<file path="src/rtl/ofs_plat_prim_fifo_fwft_to_rdreq_pkg.sv">
// Shared constants and helpers for the show-ahead to rdreq read adapter.
// Width helpers keep the interface and the adapter in agreement.
package ofs_plat_prim_fifo_fwft_to_rdreq_pkg;

  localparam int MIN_READ_LATENCY = 1;
  localparam int MAX_READ_LATENCY = 3;

  function automatic int usedw_bits(input int n_entries);
    return $clog2(n_entries) + 1;
  endfunction

  function automatic bit is_pow2(input int n);
    return (n > 0) && ((n & (n - 1)) == 0);
  endfunction

endpackage

</file>
<file path="src/rtl/ofs_plat_prim_fifo_fwft_to_rdreq_if.sv">
// Bundle of the upstream show-ahead port and the downstream rdreq port.
// master: the adapter; slave: the surrounding FIFO source and consumer.
interface ofs_plat_prim_fifo_fwft_to_rdreq_if
  import ofs_plat_prim_fifo_fwft_to_rdreq_pkg::*;
#(
  parameter int N_DATA_BITS = 32,
  parameter int N_ENTRIES = 4
);

  localparam int CNT_BITS = usedw_bits(N_ENTRIES);

  logic [N_DATA_BITS-1:0] in_first;
  logic in_notEmpty;
  logic in_deq_en;

  logic rdreq;
  logic [N_DATA_BITS-1:0] q;
  logic q_valid;
  logic rdempty;
  logic [CNT_BITS-1:0] rdusedw;
  logic rdalmost_empty;
  logic underflow;

  modport master (
    input in_first,
    input in_notEmpty,
    output in_deq_en,
    input rdreq,
    output q,
    output q_valid,
    output rdempty,
    output rdusedw,
    output rdalmost_empty,
    output underflow
  );

  modport slave (
    output in_first,
    output in_notEmpty,
    input in_deq_en,
    output rdreq,
    input q,
    input q_valid,
    input rdempty,
    input rdusedw,
    input rdalmost_empty,
    input underflow
  );

endinterface

</file>
<file path="src/rtl/ofs_plat_prim_delay_pipe.sv">
// Fixed-depth valid+data shift register; only the valids are reset.
// Data rides along unreset since it is ignored whenever its valid is low.
module ofs_plat_prim_delay_pipe #(
  parameter int N_DATA_BITS = 32,
  parameter int DEPTH = 1
) (
  input  logic clk,
  input  logic reset,
  input  logic in_valid,
  input  logic [N_DATA_BITS-1:0] in_data,
  output logic out_valid,
  output logic [N_DATA_BITS-1:0] out_data
);

  logic [DEPTH-1:0] valid;
  logic [N_DATA_BITS-1:0] data [DEPTH];

  always_ff @(posedge clk) begin
    for (int i = DEPTH - 1; i > 0; i--) begin
      valid[i] <= valid[i-1];
      data[i] <= data[i-1];
    end
    valid[0] <= in_valid;
    data[0] <= in_data;
    if (reset) begin
      valid <= '0;
    end
  end

  assign out_valid = valid[DEPTH-1];
  assign out_data = data[DEPTH-1];

endmodule

</file>
<file path="src/rtl/ofs_plat_prim_fifo_fwft_to_rdreq.sv">
// Drains a show-ahead FIFO into a small buffer and serves it through
// a fixed-latency rdreq/q port with megafunction-style status flags.
module ofs_plat_prim_fifo_fwft_to_rdreq
  import ofs_plat_prim_fifo_fwft_to_rdreq_pkg::*;
#(
  parameter int N_DATA_BITS = 32,
  parameter int N_ENTRIES = 4,
  parameter int READ_LATENCY = 1,
  parameter int ALMOST_EMPTY_THRESHOLD = 1
) (
  input logic clk,
  input logic reset,
  ofs_plat_prim_fifo_fwft_to_rdreq_if.master bus
);

  localparam int PTR_BITS = $clog2(N_ENTRIES);
  localparam int CNT_BITS = usedw_bits(N_ENTRIES);

  typedef logic [PTR_BITS-1:0] ptr_t;
  typedef logic [CNT_BITS-1:0] cnt_t;

  localparam cnt_t FULL = cnt_t'(N_ENTRIES);

  logic [N_DATA_BITS-1:0] mem [N_ENTRIES];
  ptr_t wr_ptr;
  ptr_t rd_ptr;
  cnt_t cnt;
  logic wr;
  logic rd_acc;
  logic underflow_r;
  logic [N_DATA_BITS-1:0] rd_data;

  // Full uses registered cnt only, so a same-cycle read never frees a slot.
  assign wr = bus.in_notEmpty && (cnt != FULL) && !reset;
  assign rd_acc = bus.rdreq && (cnt != '0);
  assign bus.in_deq_en = wr;

  always_ff @(posedge clk) begin
    if (wr) begin
      mem[wr_ptr] <= bus.in_first;
    end
  end

  always_ff @(posedge clk) begin
    if (reset) begin
      wr_ptr <= '0;
      rd_ptr <= '0;
      cnt <= '0;
      underflow_r <= 1'b0;
    end else begin
      if (wr) begin
        wr_ptr <= wr_ptr + ptr_t'(1);
      end
      if (rd_acc) begin
        rd_ptr <= rd_ptr + ptr_t'(1);
      end
      cnt <= cnt + cnt_t'(wr) - cnt_t'(rd_acc);
      if (bus.rdreq && (cnt == '0)) begin
        underflow_r <= 1'b1;
      end
    end
  end

  assign rd_data = mem[rd_ptr];

  ofs_plat_prim_delay_pipe #(
    .N_DATA_BITS(N_DATA_BITS),
    .DEPTH(READ_LATENCY)
  ) pipe (
    .clk(clk),
    .reset(reset),
    .in_valid(rd_acc),
    .in_data(rd_data),
    .out_valid(bus.q_valid),
    .out_data(bus.q)
  );

  assign bus.rdempty = (cnt == '0);
  assign bus.rdusedw = cnt;
  assign bus.rdalmost_empty = (int'(cnt) <= ALMOST_EMPTY_THRESHOLD);
  assign bus.underflow = underflow_r;

`ifndef SYNTHESIS
  always_ff @(posedge clk) begin
    assert (READ_LATENCY >= MIN_READ_LATENCY &&
            READ_LATENCY <= MAX_READ_LATENCY)
      else $error("READ_LATENCY %0d outside 1..3", READ_LATENCY);
    assert (is_pow2(N_ENTRIES) && N_ENTRIES >= 2)
      else $error("N_ENTRIES %0d not a power of 2 >= 2", N_ENTRIES);
    if (!reset && bus.rdreq && bus.rdempty) begin
      $warning("rdreq while rdempty; request dropped");
    end
  end
`endif

endmodule

</file>
<file path="src/flat_wrapper.sv">
// flat-port wrapper written by rule: the top's interface ports become plain ports
module ofs_plat_prim_fifo_fwft_to_rdreq_flat import ofs_plat_prim_fifo_fwft_to_rdreq_pkg::*;
#(
  parameter int N_DATA_BITS = 32,
  parameter int N_ENTRIES = 4,
  parameter int READ_LATENCY = 1,
  parameter int ALMOST_EMPTY_THRESHOLD = 1
)
  (clk, reset, bus_in_first, bus_in_notEmpty, bus_in_deq_en, bus_rdreq, bus_q, bus_q_valid, bus_rdempty, bus_rdusedw, bus_rdalmost_empty, bus_underflow);
  ofs_plat_prim_fifo_fwft_to_rdreq_if #(.N_DATA_BITS(N_DATA_BITS), .N_ENTRIES(N_ENTRIES)) bus_i ();
  input logic clk;
  input logic reset;
  input wire logic [$bits(bus_i.in_first)-1:0] bus_in_first;
  input wire logic [$bits(bus_i.in_notEmpty)-1:0] bus_in_notEmpty;
  output wire logic [$bits(bus_i.in_deq_en)-1:0] bus_in_deq_en;
  input wire logic [$bits(bus_i.rdreq)-1:0] bus_rdreq;
  output wire logic [$bits(bus_i.q)-1:0] bus_q;
  output wire logic [$bits(bus_i.q_valid)-1:0] bus_q_valid;
  output wire logic [$bits(bus_i.rdempty)-1:0] bus_rdempty;
  output wire logic [$bits(bus_i.rdusedw)-1:0] bus_rdusedw;
  output wire logic [$bits(bus_i.rdalmost_empty)-1:0] bus_rdalmost_empty;
  output wire logic [$bits(bus_i.underflow)-1:0] bus_underflow;
  assign bus_i.in_first = bus_in_first;
  assign bus_i.in_notEmpty = bus_in_notEmpty;
  assign bus_in_deq_en = bus_i.in_deq_en;
  assign bus_i.rdreq = bus_rdreq;
  assign bus_q = bus_i.q;
  assign bus_q_valid = bus_i.q_valid;
  assign bus_rdempty = bus_i.rdempty;
  assign bus_rdusedw = bus_i.rdusedw;
  assign bus_rdalmost_empty = bus_i.rdalmost_empty;
  assign bus_underflow = bus_i.underflow;
  ofs_plat_prim_fifo_fwft_to_rdreq #(.N_DATA_BITS(N_DATA_BITS), .N_ENTRIES(N_ENTRIES), .READ_LATENCY(READ_LATENCY), .ALMOST_EMPTY_THRESHOLD(ALMOST_EMPTY_THRESHOLD)) u_core (.clk(clk), .reset(reset), .bus(bus_i));
endmodule
</file>
<file path="config.mk">
export PLATFORM = ihp-sg13g2
export DESIGN_NAME = ofs_plat_prim_fifo_fwft_to_rdreq_flat
export DESIGN_NICKNAME = d
export VERILOG_FILES = /design/src/rtl/ofs_plat_prim_fifo_fwft_to_rdreq_pkg.sv /design/src/rtl/ofs_plat_prim_fifo_fwft_to_rdreq_if.sv /design/src/rtl/ofs_plat_prim_delay_pipe.sv /design/src/rtl/ofs_plat_prim_fifo_fwft_to_rdreq.sv /design/src/flat_wrapper.sv
export SDC_FILE = /design/constraint.sdc
export NUM_CORES = 1
export LEC_CHECK = 0
export BUFFER_PORTS_ARGS = -buffer_cell sg13g2_buf_4
export CORE_UTILIZATION = 60
export CTS_CLUSTER_SIZE = 6
export DETAILED_ROUTE_END_ITERATION = 10
export GPL_TIMING_DRIVEN = 0
export PLACE_DENSITY_LB_ADDON = 0.08
export SETUP_SLACK_MARGIN = 0.02
export SLEW_MARGIN = 20
export SYNTH_ARGS = -nofsm -noshare
export SYNTH_HDL_FRONTEND = slang
export SYNTH_SLANG_ARGS = --single-unit
export TNS_END_PERCENT = 10
</file>
<file path="constraint.sdc">
create_clock -name clk -period 1.67 [get_ports clk]
set_clock_uncertainty 0.05 [all_clocks]
set_input_delay 0.167 -clock clk [delete_from_list [all_inputs] [get_ports clk]]
set_output_delay 0.167 -clock clk [all_outputs]
set_load 0.005 [all_outputs]
</file>
# Yosys cells after proc, flatten, opt, wreduce, memory -nomap -nowiden
# Memories as Yosys holds them, arrays and structs flattened. A register that Yosys moved wholly into a read port is not among the register bits.
# Index checks and enable logic that the tools add are counted.
[op_classes]
addsub = 4
reduce_logical = 7
n_lt_le_gt_ge = 1
muxes = 4
eq_ne = 1
[op_table]
columns = ["op", "count"]
rows = [
  ["$add 2x1->2 const B", 2],
  ["$logic_and 1x1->1", 4],
  ["$mux 2", 2],
  ["$add 3x1->3", 1],
  ["$le 3x1->1 const B", 1],
  ["$logic_not 3->1", 1],
  ["$ne 3x3->1 const B", 1],
  ["$reduce_bool 3->1", 1],
  ["$sub 3x1->3", 1],
  ["$mux 1", 2],
  ["$logic_not 1->1", 1],
]
[totals]
ramBits = 160
memories = 2
reg_bits = 9
elab_cells = 24
output_inout_bits = 40
[memory_table]
columns = ["name", "depth", "width", "read_ports", "rd_ports_with_merged_regs", "write_ports", "line_no", "rtl"]
rows = [
  ["u_core.mem", 4, 32, 1, 1, 1, "ofs_plat_prim_fifo_fwft_to_rdreq.sv:24", "logic [N_DATA_BITS-1:0] mem [N_ENTRIES];"],
  ["u_core.pipe.data", 1, 32, 1, 0, 1, "ofs_plat_prim_delay_pipe.sv:16", "logic [N_DATA_BITS-1:0] data [DEPTH];"],
]

# Longest topological paths before layout
# Gate-level depths: netlist of the first run.
[logic_depth]
ltp_word = 5
ltp_mapped = 7

# Modules after synthesis
# From an unflattened synthesis of the first run, not the netlist that was laid out.
[hier_totals]
cells_unflattened = 415
hier_area_um2 = 12909.5
[modules_own_cells]
columns = ["mod", "n_inst", "seq_area_each_um2", "area_each_um2", "cells_each"]
rows = [
  ["ofs_plat_prim_fifo_fwft_to_rdreq", 1, 6760.5, 11272.9, 380],
  ["ofs_plat_prim_delay_pipe", 1, 1616.6, 1636.6, 35],
]

# Worst setup path before layout of the first run
# OpenSTA, ideal clock, no wires.
[synth_path]
path_type = "reg2reg"
startpoint = "register u_core.cnt[2], in the netlist u_core.bus.rdusedw[2]"
endpoint = "memory u_core.mem[2][10]"
path_stages_with_launch = 8
setup_time_ns = 0.122
n_path_buf = 3
arrival_ns = 0.977
period_less_slack_ns = 1.148
setup_slack_ns = 0.522
path_cell_list = "dfrbpq_1 buf_16 nand2b_2 o21ai_1 or3_1 buf_8 buf_16 mux2_1"
[synth_between]
elab_chain_len = 5
[synth_lines]
columns = ["element", "line_no", "rtl"]
rows = [
  ["from (decl)", "ofs_plat_prim_fifo_fwft_to_rdreq.sv:27", "cnt_t cnt;"],
  ["from (signal assigned)", "ofs_plat_prim_fifo_fwft_to_rdreq.sv:57", "cnt <= cnt + cnt_t'(wr) - cnt_t'(rd_acc);"],
  ["$ne 3x3->1", "ofs_plat_prim_fifo_fwft_to_rdreq.sv:34", "assign wr = bus.in_notEmpty && (cnt != FULL) && !reset;"],
  ["$logic_and 1x1->1 (2 in series)", "ofs_plat_prim_fifo_fwft_to_rdreq.sv:34", ""],
  ["$mux 1", "ofs_plat_prim_fifo_fwft_to_rdreq.sv:39", "if (wr) begin"],
  ["$mux 1 (implied by the code)", "ofs_plat_prim_fifo_fwft_to_rdreq.sv:40", "mem[wr_ptr] <= bus.in_first;"],
  ["to (decl)", "ofs_plat_prim_fifo_fwft_to_rdreq.sv:24", ""],
]
# No other way between the ends.

# Worst setup path in the final report of the first run
[layout_path]
startpoint = "register u_core.cnt[2], in the netlist u_core.bus.rdusedw[2]"
endpoint = "memory u_core.mem[2][14]"
# The elaborated chain is that of the path after synthesis.

==> results.py, run 1 <==
metrics = {
    "logic_synthesis": {
        "synth.avg_cell_area_um2": 31.9,
        "synth_area_leaders": "dfrbpq_1, mux2_1, mux4_1, buf_16, buf_8",
        "ys_seq_area_frac": 0.643,
        "synthCells": 408,
        "ys_ff_latch": 171,
        "synth_ff_type": "dfrbpq_1",
        "synth_cell_types": 30,
        "synth_area_leader_cell": "dfrbpq_1",
        "yosysTopAreaCellShare": 0.643,
        "synth_area_um2": 13000,
        "synth_warnings": 1,
    },
    "routing": {
        "vias_per_cell": 5.36,
        "final_antenna_net_count": 0,
        "avgRoutedWirePerCell_um": 28.2,
        "drtPass1Iterations": 4,
        "drt-initial-drc-count": 205,
        "drcViolationCount": 0,
        "wirelength_um": 21600,
        "dr_total_vias": 4103,
    },
    "sta": {
        "grt_setup_unrepaired": "no",
        "max_freq_mhz": 652,
        "setup_viol": 0,
        "finalCritPeriodShare": 0.919,
        "finalHoldViolCount": 0,
        "timing.slew.headroom": 0.819,
        "maxSlewViolCount": 0,
        "drv_fanout": 1,
        "tightest_slew_ps": 454,
        "min_period_ps": 1530,
        "hold_ws_ps": 47.6,
    },
    "clock_network": {
        "cts-root-buf": "buf_8",
        "cts_setup_buffers": 0,
        "clk_pin_slew_ps": 30,
        "cts_max_level": 5,
        "numClockSinks": 171,
        "cts-buffers-inserted": 49,
        "cts_tree": "done",
        "cts_buffer_depth": 3,
        "clock_latency_ps": 380,
    },
    "cells_and_area": {
        "antenna_cells": 0,
        "layout-drive-gt1-share": 0.209,
        "area_growth_syn_to_layout_pct": 35.1,
        "num-nets-final": 792,
        "fin_cells": 765,
        "post-route-util": 0.834,
        "stdcell_area_um2": 17600,
    },
    "global_routing": {
        "antenna_found_initial": 0,
        "grt_max_degree": 17,
        "grt_pass1_vias": 4596,
        "gr-total-overflow": 0,
        "grt_pass1_wl_um": 34000,
        "grtUsageTotal": 0.0915,
    },
    "placement": {
        "portBuffers": 73,
        "place_congestion": 0.475,
        "place_area_um2": 15500,
        "numPlacedInstances": 672,
        "dp.final_hpwl_um": 14800,
    },
    "run": {
        "max-cap-violations": 0,
    },
    "critical_path": {
        "rr_worst_depth": 8,
        "critPathMaxFanout": 8,
        "cp.arrival_ps": 1740,
        "crit_path_end_kind": "register",
        "start_kind": "register",
        "worst-setup-path-type": "register to register",
        "required_ps": 1870,
    },
    "pwr": {
        "ir_drop_mv": 8.42,
        "comb_power_share": 0.108,
        "swShare": 0.162,
        "seqPwrFrac": 0.568,
        "cellLeakagePower_nw": 399,
        "p_int_w": 0.0108,
        "p_total_w": 0.0129,
        "power_switching_w": 0.00210,
        "clkPwrFrac": 0.324,
        "power.density_nw_per_um2": 734,
    },
    "floorplanning": {
        "io_pins": 76,
        "taps": 0,
        "chipHeight_um": 182,
        "die_area_um2": 33200,
        "rows": 38,
        "core_area_um2": 21100,
        "start_util": 0.617,
        "die-width_um": 182,
    },
    "outcome": {
        "outcome": "complete, but fails checks",
        "violations": "fanout limit",
    },
    "min_path": {
        "hp-class": "primary input to register",
        "hold_depth": 4,
    },
}
[per-layer routing]
metal,vias to the layer above,routed length [um],GRT usage,part of all wire
Metal3,29,8450,0.129,0.39
Metal5,-,0,0,0
Metal2,1876,13000,0.251,0.60
Metal4,0,108,0,0.0050
Metal1,2198,-,-,-
[metrics by stage]
| step | TNS [ps] | setup slack, ps |
|---|---|---|
| detailed placement | -49.8 | -13.3 |
| finish | 0 | 135 |
| global placement | 0 | 430 |
| CTS | 0 | 56.2 |
| global route | 0 | 33.3 |
| floorplan | 0 | 522 |
[cell usage in the layout (no fill, tap or decap)]
| cell | instances |
|---|---|
| dfrbpq_1 | 171 |
| nor4_1 | 1 |
| nor2_1 | 12 |
| or4_1 | 1 |
| nand2_1 | 1 |
| nor2b_1 | 4 |
| inv_1 | 13 |
| buf_4 | 75 |
| and3_1 | 1 |
| tiehi | 171 |
| mux2_2 | 3 |
| buf_1 | 16 |
| nand2b_1 | 2 |
| nor3_1 | 3 |
| mux4_1 | 32 |
| o21ai_1 | 3 |
| buf_16 | 23 |
| a221oi_1 | 1 |
| a21oi_1 | 3 |
| mux2_1 | 126 |
| nand3b_1 | 1 |
| buf_8 | 41 |
| or3_1 | 3 |
| buf_2 | 16 |
| nand2b_2 | 1 |
| and2_1 | 2 |
| nor2_2 | 1 |
| nand3_1 | 1 |
| xor2_1 | 3 |
| dlygate4sd3_1 | 33 |
| or2_1 | 1 |
[final cells by class]
class                           count  area, um^2
Sequential cell                   171        8380
Buffer                             28         622
Fill cell                         622        3510
Inverter                            2        10.9
Tie cell                          171        1240
Clock buffer                       49        1500
Timing Repair Buffer              127        1770
Multi-Input combinational cell    206        4000
Clock inverter                     11        59.9
[state kept, by name, indices dropped and copies added (netlist names), named ones only]
signal,count
u_core.pipe.out_valid,1
u_core.wr_ptr,2
u_core.pipe.data,32
u_core.rd_ptr,2
u_core.bus.rdusedw,3
u_core.mem,128
u_core.bus.underflow,1
[logic make-up after synthesis]
kind of cell / share of synthesized area
AO/OA/AOI/OAI: 0.00529
XOR/XNOR: 0.00334
buffers and inverters: 0.0486
flip-flops: 0.643
multiplexers: 0.274
other: 0.000557
AND/OR/NAND/NOR: 0.0251
[cell usage after synthesis, drive strengths merged (2+ instances only)]
cell type    n
a21oi        3
and2         2
buf         28
dfrbpq     171
inv          2
mux2       129
mux4        32
nand2b       3
nor2        13
nor2b        4
nor3         3
o21ai        3
or3          3
xor2         3
[power by group through the flow]
stage	sequential (W)	combinational (W)	clock, W
after detailed placement	0.00737	0.00132	0
final	0.00734	0.00139	0.00418
after floorplan	0.00724	0.000844	0
after global routing	0.00742	0.00151	0.00442
after global placement	0.00732	0.00127	0
after CTS	0.00733	0.00140	0.00421
[final timing paths]
kind,endpoint,from,slack [ps]
setup / recovery,u_core.mem[2][14]$_DFFE_PP_,u_core.bus.rdusedw[2]$_SDFF_PP0_,140
hold reg to reg,u_core.bus.underflow$_SDFFE_PP0P_,u_core.bus.underflow$_SDFFE_PP0P_,240
hold / removal,u_core.bus.rdusedw[2]$_SDFF_PP0_,bus_rdreq,50
setup reg to reg,u_core.mem[2][14]$_DFFE_PP_,u_core.bus.rdusedw[2]$_SDFF_PP0_,140
[worst max-delay path: stages (launching register included)]
cell	delay [ps]
dfrbpq_1	230
buf_16	100
nand2b_2	60
o21ai_1	200
or3_1	160
buf_8	100
buf_16	80
buf_1	210
mux2_1	230
[what timing repair did]
action	4_1_cts	5_1_grt
hold buffers	33	0
pin swaps	1	1
hold endpoints to repair	129	0
resized for setup	6	6
setup endpoints to repair	47	77
Note: power is estimated with default switching activity, not from simulation.
==> inputs of run 2 (changes only) <==
--- a/config.mk
+++ b/config.mk
@@ -6,6 +6,7 @@
 export NUM_CORES = 1
 export LEC_CHECK = 0
 export BUFFER_PORTS_ARGS = -buffer_cell sg13g2_buf_4
+export CORE_ASPECT_RATIO = 0.5
 export CORE_UTILIZATION = 60
 export CTS_CLUSTER_SIZE = 6
 export DETAILED_ROUTE_END_ITERATION = 10
==> run 2 against run 1 <==
  * The flow still finishes with violations (fanout limit)
  * Global-route usage shrank 0.87 points
  * Combinational power is essentially flat
  * Non-clock buffer count unchanged
  * Maximum frequency increased by 2.9%
  * Via count is 2.1% lower
  * Cell count stayed put
  * Sequential power about the same
  * Cell area hardly changed
  * Core utilization shrank 0.49 points
==> results.py, run 2 (synthesized netlist as in run 1, its figures left out) <==
metrics = {
    "pwr": {
        "comb_power_share": 0.106,
        "power.density_nw_per_um2": 732,
        "seqPwrFrac": 0.569,
        "clkPwrFrac": 0.324,
        "power_switching_w": 0.00205,
        "cellLeakagePower_nw": 400,
        "ir_drop_mv": 4.72,
        "p_int_w": 0.0108,
        "swShare": 0.160,
    },
    "routing": {
        "metal2_length_um": 11500,
        "route.metal3.wl_um": 8630,
        "final_antenna_net_count": 0,
        "wirelength_um": 20300,
        "drcViolationCount": 0,
        "vias_per_cell": 5.25,
        "drtPass1Iterations": 4,
        "wl_metal4_um": 142,
        "avgRoutedWirePerCell_um": 26.5,
        "dr_total_vias": 4016,
        "drt-initial-drc-count": 100,
    },
    "clock_network": {
        "cts_buffer_depth": 3,
        "cts-buffers-inserted": 49,
        "cts_tree": "done",
        "cts_setup_buffers": 0,
        "cts_max_level": 5,
        "clk_pin_slew_ps": 30,
        "cts-root-buf": "buf_8",
        "clock_latency_ps": 360,
        "numClockSinks": 171,
    },
    "global_routing": {
        "grt_pass1_vias": 4620,
        "grt_max_degree": 17,
        "busiest_layer": "Metal2",
        "grt_pass1_wl_um": 32400,
        "gr-total-overflow": 0,
        "grtUsageTotal": 0.0828,
        "use_metal3": 0.134,
        "antenna_found_initial": 0,
        "gr-usage-metal2": 0.204,
        "grtUsagemetal4": 0,
    },
    "floorplanning": {
        "chipHeight_um": 139,
        "die-width_um": 243,
        "core_area_um2": 21200,
        "io_pins": 76,
        "taps": 0,
        "rows": 27,
        "start_util": 0.614,
        "die_area_um2": 33900,
    },
    "cells_and_area": {
        "max_flop_register": "u_core.mem",
        "layout-drive-gt1-share": 0.203,
        "largest_reg_flops": 128,
        "num-nets-final": 792,
        "area_growth_syn_to_layout_pct": 35.0,
        "post-route-util": 0.829,
        "final_cell_mix": "dfrbpq_1, tiehi, mux2_1",
        "antenna_cells": 0,
        "fin_cells": 765,
        "fillers": 668,
    },
    "sta": {
        "drv_fanout": 1,
        "finalCritPeriodShare": 0.893,
        "timing.slew.headroom": 0.823,
        "setup_viol": 0,
        "finalHoldViolCount": 0,
        "grt_setup_unrepaired": "no",
        "tightest_slew_ps": 444,
        "max_freq_mhz": 671,
        "min_period_ps": 1490,
        "finalSetupTns_ps": 0,
        "hold_ws_ps": 27.2,
        "maxSlewViolCount": 0,
    },
    "run": {
        "max-cap-violations": 0,
    },
    "critical_path": {
        "required_ps": 1860,
        "max_stage_delay_ps": 250,
        "crit_chain": "nand2b_2 > o21ai_1 > nor2_2 > buf_8 > buf_1 > mux2_1",
        "worst-setup-path-type": "register to register",
        "r2r_setup_slack_ps": 180,
        "crit_family": "buffers and inverters",
        "crit_path_end_kind": "register",
        "start_kind": "register",
        "critPathMaxFanout": 8,
        "crit_path_top_delay_cell": "buf_1",
        "path_buf_inv": 2,
        "cp.arrival_ps": 1680,
    },
    "placement": {
        "portBuffers": 73,
        "dp.final_hpwl_um": 14400,
        "numPlacedInstances": 672,
        "place_congestion": 0.475,
    },
    "min_path": {
        "hp-class": "primary input to register",
    },
    "outcome": {
        "violations": "fanout limit",
        "outcome": "complete, but fails checks",
    },
}
[run 2: cell types whose count changed in the layout (fill, tap and decap cells not counted)]
cell	delta
buf_1	+5
buf_2	-5
[run 2: final timing paths]
kind / start / endpoint / cells past startpoint
worst max-delay path: u_core.bus.rdusedw[0]$_SDFF_PP0_ / u_core.mem[3][19]$_DFFE_PP_ / 6
worst min-delay path: bus_rdreq / u_core.bus.rdusedw[2]$_SDFF_PP0_ / 4
worst max register to register: u_core.bus.rdusedw[0]$_SDFF_PP0_ / u_core.mem[3][19]$_DFFE_PP_ / 6
worst min register to register: u_core.bus.underflow$_SDFFE_PP0P_ / u_core.bus.underflow$_SDFFE_PP0P_ / 2
[run 2: power by group through the flow]
stage,logic [W],registers (W),clock network (W)
5_1_grt,0.00149,0.00741,0.00440
4_1_cts,0.00138,0.00733,0.00421
6_report,0.00137,0.00733,0.00418
3_5_place_dp,0.00131,0.00736,0
3_3_place_gp,0.00127,0.00733,0
2_1_floorplan,0.000844,0.00724,0
[run 2: area by class of cell]
class,count,area [um^2],share of cell area
flip-flops and latches,171,8380,0.476
multi-input cells,206,4000,0.228
repair buffers,127,1760,0.100
clock buffers,49,1500,0.0855
tie cells,171,1240,0.0706
plain buffers,28,622,0.0354
clock inverters,11,59.9,0.00341
inverters,2,10.9,0.000619
[run 2: worst register-to-register path, stage by stage, from the launching register on]
cell      delay [ps]
dfrbpq_1         240
nand2b_2         140
o21ai_1          110
nor2_2           210
buf_8            140
buf_1            250
mux2_1           230
[run 2: through the flow]
step | power [W] | worst slack, ps | cell area, um^2
2_1_floorplan | 0.00808 | 522 | 14300
3_3_place_gp | 0.00861 | 432 | 15300
3_5_place_dp | 0.00868 | 89.9 | 15500
4_1_cts | 0.0129 | 79.9 | 17600
5_1_grt | 0.0133 | 48.9 | 17600
6_report | 0.0129 | 179 | 17600
[run 2: timing repair]
| action | in CTS | in global routing |
|---|---|---|
| hold buffers | 33 | 0 |
| hold endpoints to repair | 130 | 0 |
| gates resized for setup | 0 | 7 |
| setup endpoints to repair | 0 | 46 |
[run 2: layer usage]
metal   up-vias  part of all wire
Metal3       31              0.43
Metal2     1777              0.57
Metal4        0            0.0070
Metal1     2208                 -
Metal5        -                 0
==> inputs of run 3 (changes only) <==
--- a/config.mk
+++ b/config.mk
@@ -8,6 +8,7 @@
 export BUFFER_PORTS_ARGS = -buffer_cell sg13g2_buf_4
 export CORE_ASPECT_RATIO = 0.5
 export CORE_UTILIZATION = 60
+export CTS_BUF_LIST = sg13g2_buf_4
 export CTS_CLUSTER_SIZE = 6
 export DETAILED_ROUTE_END_ITERATION = 10
 export GPL_TIMING_DRIVEN = 0
==> run 3 against run 2 <==
  * The flow still finishes with violations (fanout limit)
  * Combinational power hardly changed
  * Clock power is 50% lower
  * Critical endpoint is now u_core.mem[3][14]$_DFFE_PP_
  * Die area stayed put
  * Cell area is 4.4% lower
  * Wire length is 3.1% lower
  * Clock-buffer cell count stayed put
==> results.py, run 3 (synthesized netlist as in run 1, its figures left out) <==
metrics = {
    "floorplanning": {
        "taps": 0,
        "start_util": 0.614,
        "chipHeight_um": 139,
        "io_pins": 76,
        "core_area_um2": 21200,
        "die_area_um2": 33900,
        "rows": 27,
        "die-width_um": 243,
    },
    "sta": {
        "finalCritPeriodShare": 0.887,
        "tightest_slew_ps": 437,
        "finalHoldViolCount": 0,
        "worst_slack_ps": 189,
        "drv_fanout": 1,
        "max_freq_mhz": 675,
        "maxSlewViolCount": 0,
        "timing.slew.headroom": 0.826,
        "grt_setup_unrepaired": "no",
        "min_period_ps": 1480,
        "setup_viol": 0,
        "finalSetupTns_ps": 0,
    },
    "cells_and_area": {
        "area_growth_syn_to_layout_pct": 29.1,
        "fin_cells": 766,
        "max_flop_register": "u_core.mem",
        "final_cell_mix": "dfrbpq_1, tiehi, mux2_1",
        "num-nets-final": 793,
        "layout-drive-gt1-share": 0.202,
        "stdcell_area_um2": 16800,
        "largest_reg_flops": 128,
        "antenna_cells": 0,
    },
    "critical_path": {
        "r2r_end": "u_core.mem[3][14]$_DFFE_PP_",
        "r2r_start": "u_core.bus.rdusedw[0]$_SDFF_PP0_",
        "start_kind": "register",
        "crit_family": "buffers and inverters",
        "rr_worst_depth": 6,
        "r2r_setup_slack_ps": 190,
        "crit_path_end_kind": "register",
        "startpoint": "u_core.bus.rdusedw[0]$_SDFF_PP0_",
        "required_ps": 1880,
        "cp.arrival_ps": 1690,
        "crit_path_top_delay_cell": "dfrbpq_1",
        "max_stage_delay_ps": 250,
        "crit_chain": "nand2b_2 > o21ai_1 > nor2_2 > buf_8 > buf_1 > mux2_1",
        "path_buf_inv": 2,
        "critPathMaxFanout": 8,
        "worst-setup-path-type": "register to register",
    },
    "min_path": {
        "min_from": "bus_in_notEmpty",
        "hold_end": "u_core.bus.rdusedw[0]$_SDFF_PP0_",
        "hp-class": "primary input to register",
        "hold_depth": 4,
    },
    "clock_network": {
        "clk_pin_slew_ps": 40,
        "cts_max_level": 5,
        "cts_buffer_depth": 3,
        "cts-root-buf": "buf_4",
        "cts_setup_buffers": 0,
        "cts_tree": "done",
        "numClockSinks": 171,
        "cts-buffers-inserted": 49,
        "clock_latency_ps": 380,
    },
    "pwr": {
        "ir_drop_mv": 4.14,
        "cellLeakagePower_nw": 419,
        "power.density_nw_per_um2": 640,
    },
    "global_routing": {
        "grtUsageTotal": 0.0802,
        "gr-total-overflow": 0,
        "grt_pass1_vias": 4592,
        "antenna_found_initial": 0,
        "grt_max_degree": 17,
        "grt_pass1_wl_um": 31400,
    },
    "routing": {
        "drcViolationCount": 0,
        "wirelength_um": 19600,
        "drtPass1Iterations": 4,
        "dr_total_vias": 3932,
        "avgRoutedWirePerCell_um": 25.6,
        "vias_per_cell": 5.13,
        "final_antenna_net_count": 0,
        "drt-initial-drc-count": 115,
    },
    "placement": {
        "post-place-ws_ps": 89.9,
        "numPlacedInstances": 672,
        "dp.final_hpwl_um": 14400,
        "place_area_um2": 15500,
        "place_congestion": 0.475,
        "portBuffers": 73,
    },
    "outcome": {
        "violations": "fanout limit",
        "outcome": "complete, but fails checks",
    },
    "run": {
        "max-cap-violations": 0,
    },
}
==> run 3: per-stage QoR <==
stage	hold slack, ps	total power [W]	utilization
floorplan	219	0.00808	-
global placement	225	0.00861	0.722
detailed placement	252	0.00868	0.729
CTS	43.9	0.0108	0.792
global route	38.3	0.0112	0.792
finish	62.7	0.0108	0.792
==> run 3: how the worst max path moves through the flow <==
stage / slack, ps / cells past startpoint / to
after detailed placement: 90 / 8 / u_core.mem[2][9]$_DFFE_PP_
after global placement: 430 / 7 / u_core.mem[2][9]$_DFFE_PP_
final: 190 / 6 / u_core.mem[3][14]$_DFFE_PP_
after floorplan: 520 / 7 / u_core.mem[2][10]$_DFFE_PP_
after CTS: 80 / 8 / u_core.mem[0][10]$_DFFE_PP_
after global routing: 50 / 7 / u_core.mem[1][28]$_DFFE_PP_
==> run 3: per-layer routing <==
layer | vias to the layer above | GRT usage | wire [um]
Metal5 | - | 0 | 0
Metal4 | 0 | 0 | 47
Metal3 | 10 | 0.132 | 8570
Metal2 | 1714 | 0.195 | 11000
Metal1 | 2208 | - | -
==> run 3: worst min-delay path: cells and delay by family <==
family                 cells  cell delay, ps
AOI/OAI and AO/OA          2             130
buffers and inverters      1              80
and+or+nand+nor            1              80
==> run 3: final cells by class <==
| type | instances | area (um^2) |
|---|---|---|
| Fill cell | 734 | 4410 |
| Sequential cell | 171 | 8380 |
| Buffer | 28 | 622 |
| Inverter | 2 | 10.9 |
| Clock inverter | 11 | 59.9 |
| Timing Repair Buffer | 128 | 1780 |
| Multi-Input combinational cell | 206 | 4000 |
| Clock buffer | 49 | 711 |
| Tie cell | 171 | 1240 |
==> run 3: power by group <==
| group | total (W) | internal (W) | switching, W |
|---|---|---|---|
| Combinational | 0.00137 | 0.000984 | 0.000381 |
| Clock | 0.00210 | 0.00109 | 0.00100 |
| Sequential | 0.00729 | 0.00696 | 0.000334 |
==> run 3: what timing repair did <==
| action | CTS | global route |
|---|---|---|
| endpoints found under the setup margin | 0 | 45 |
| gates resized for setup | 0 | 7 |
| endpoints found under the hold margin | 130 | 0 |
| hold buffers | 34 | 0 |
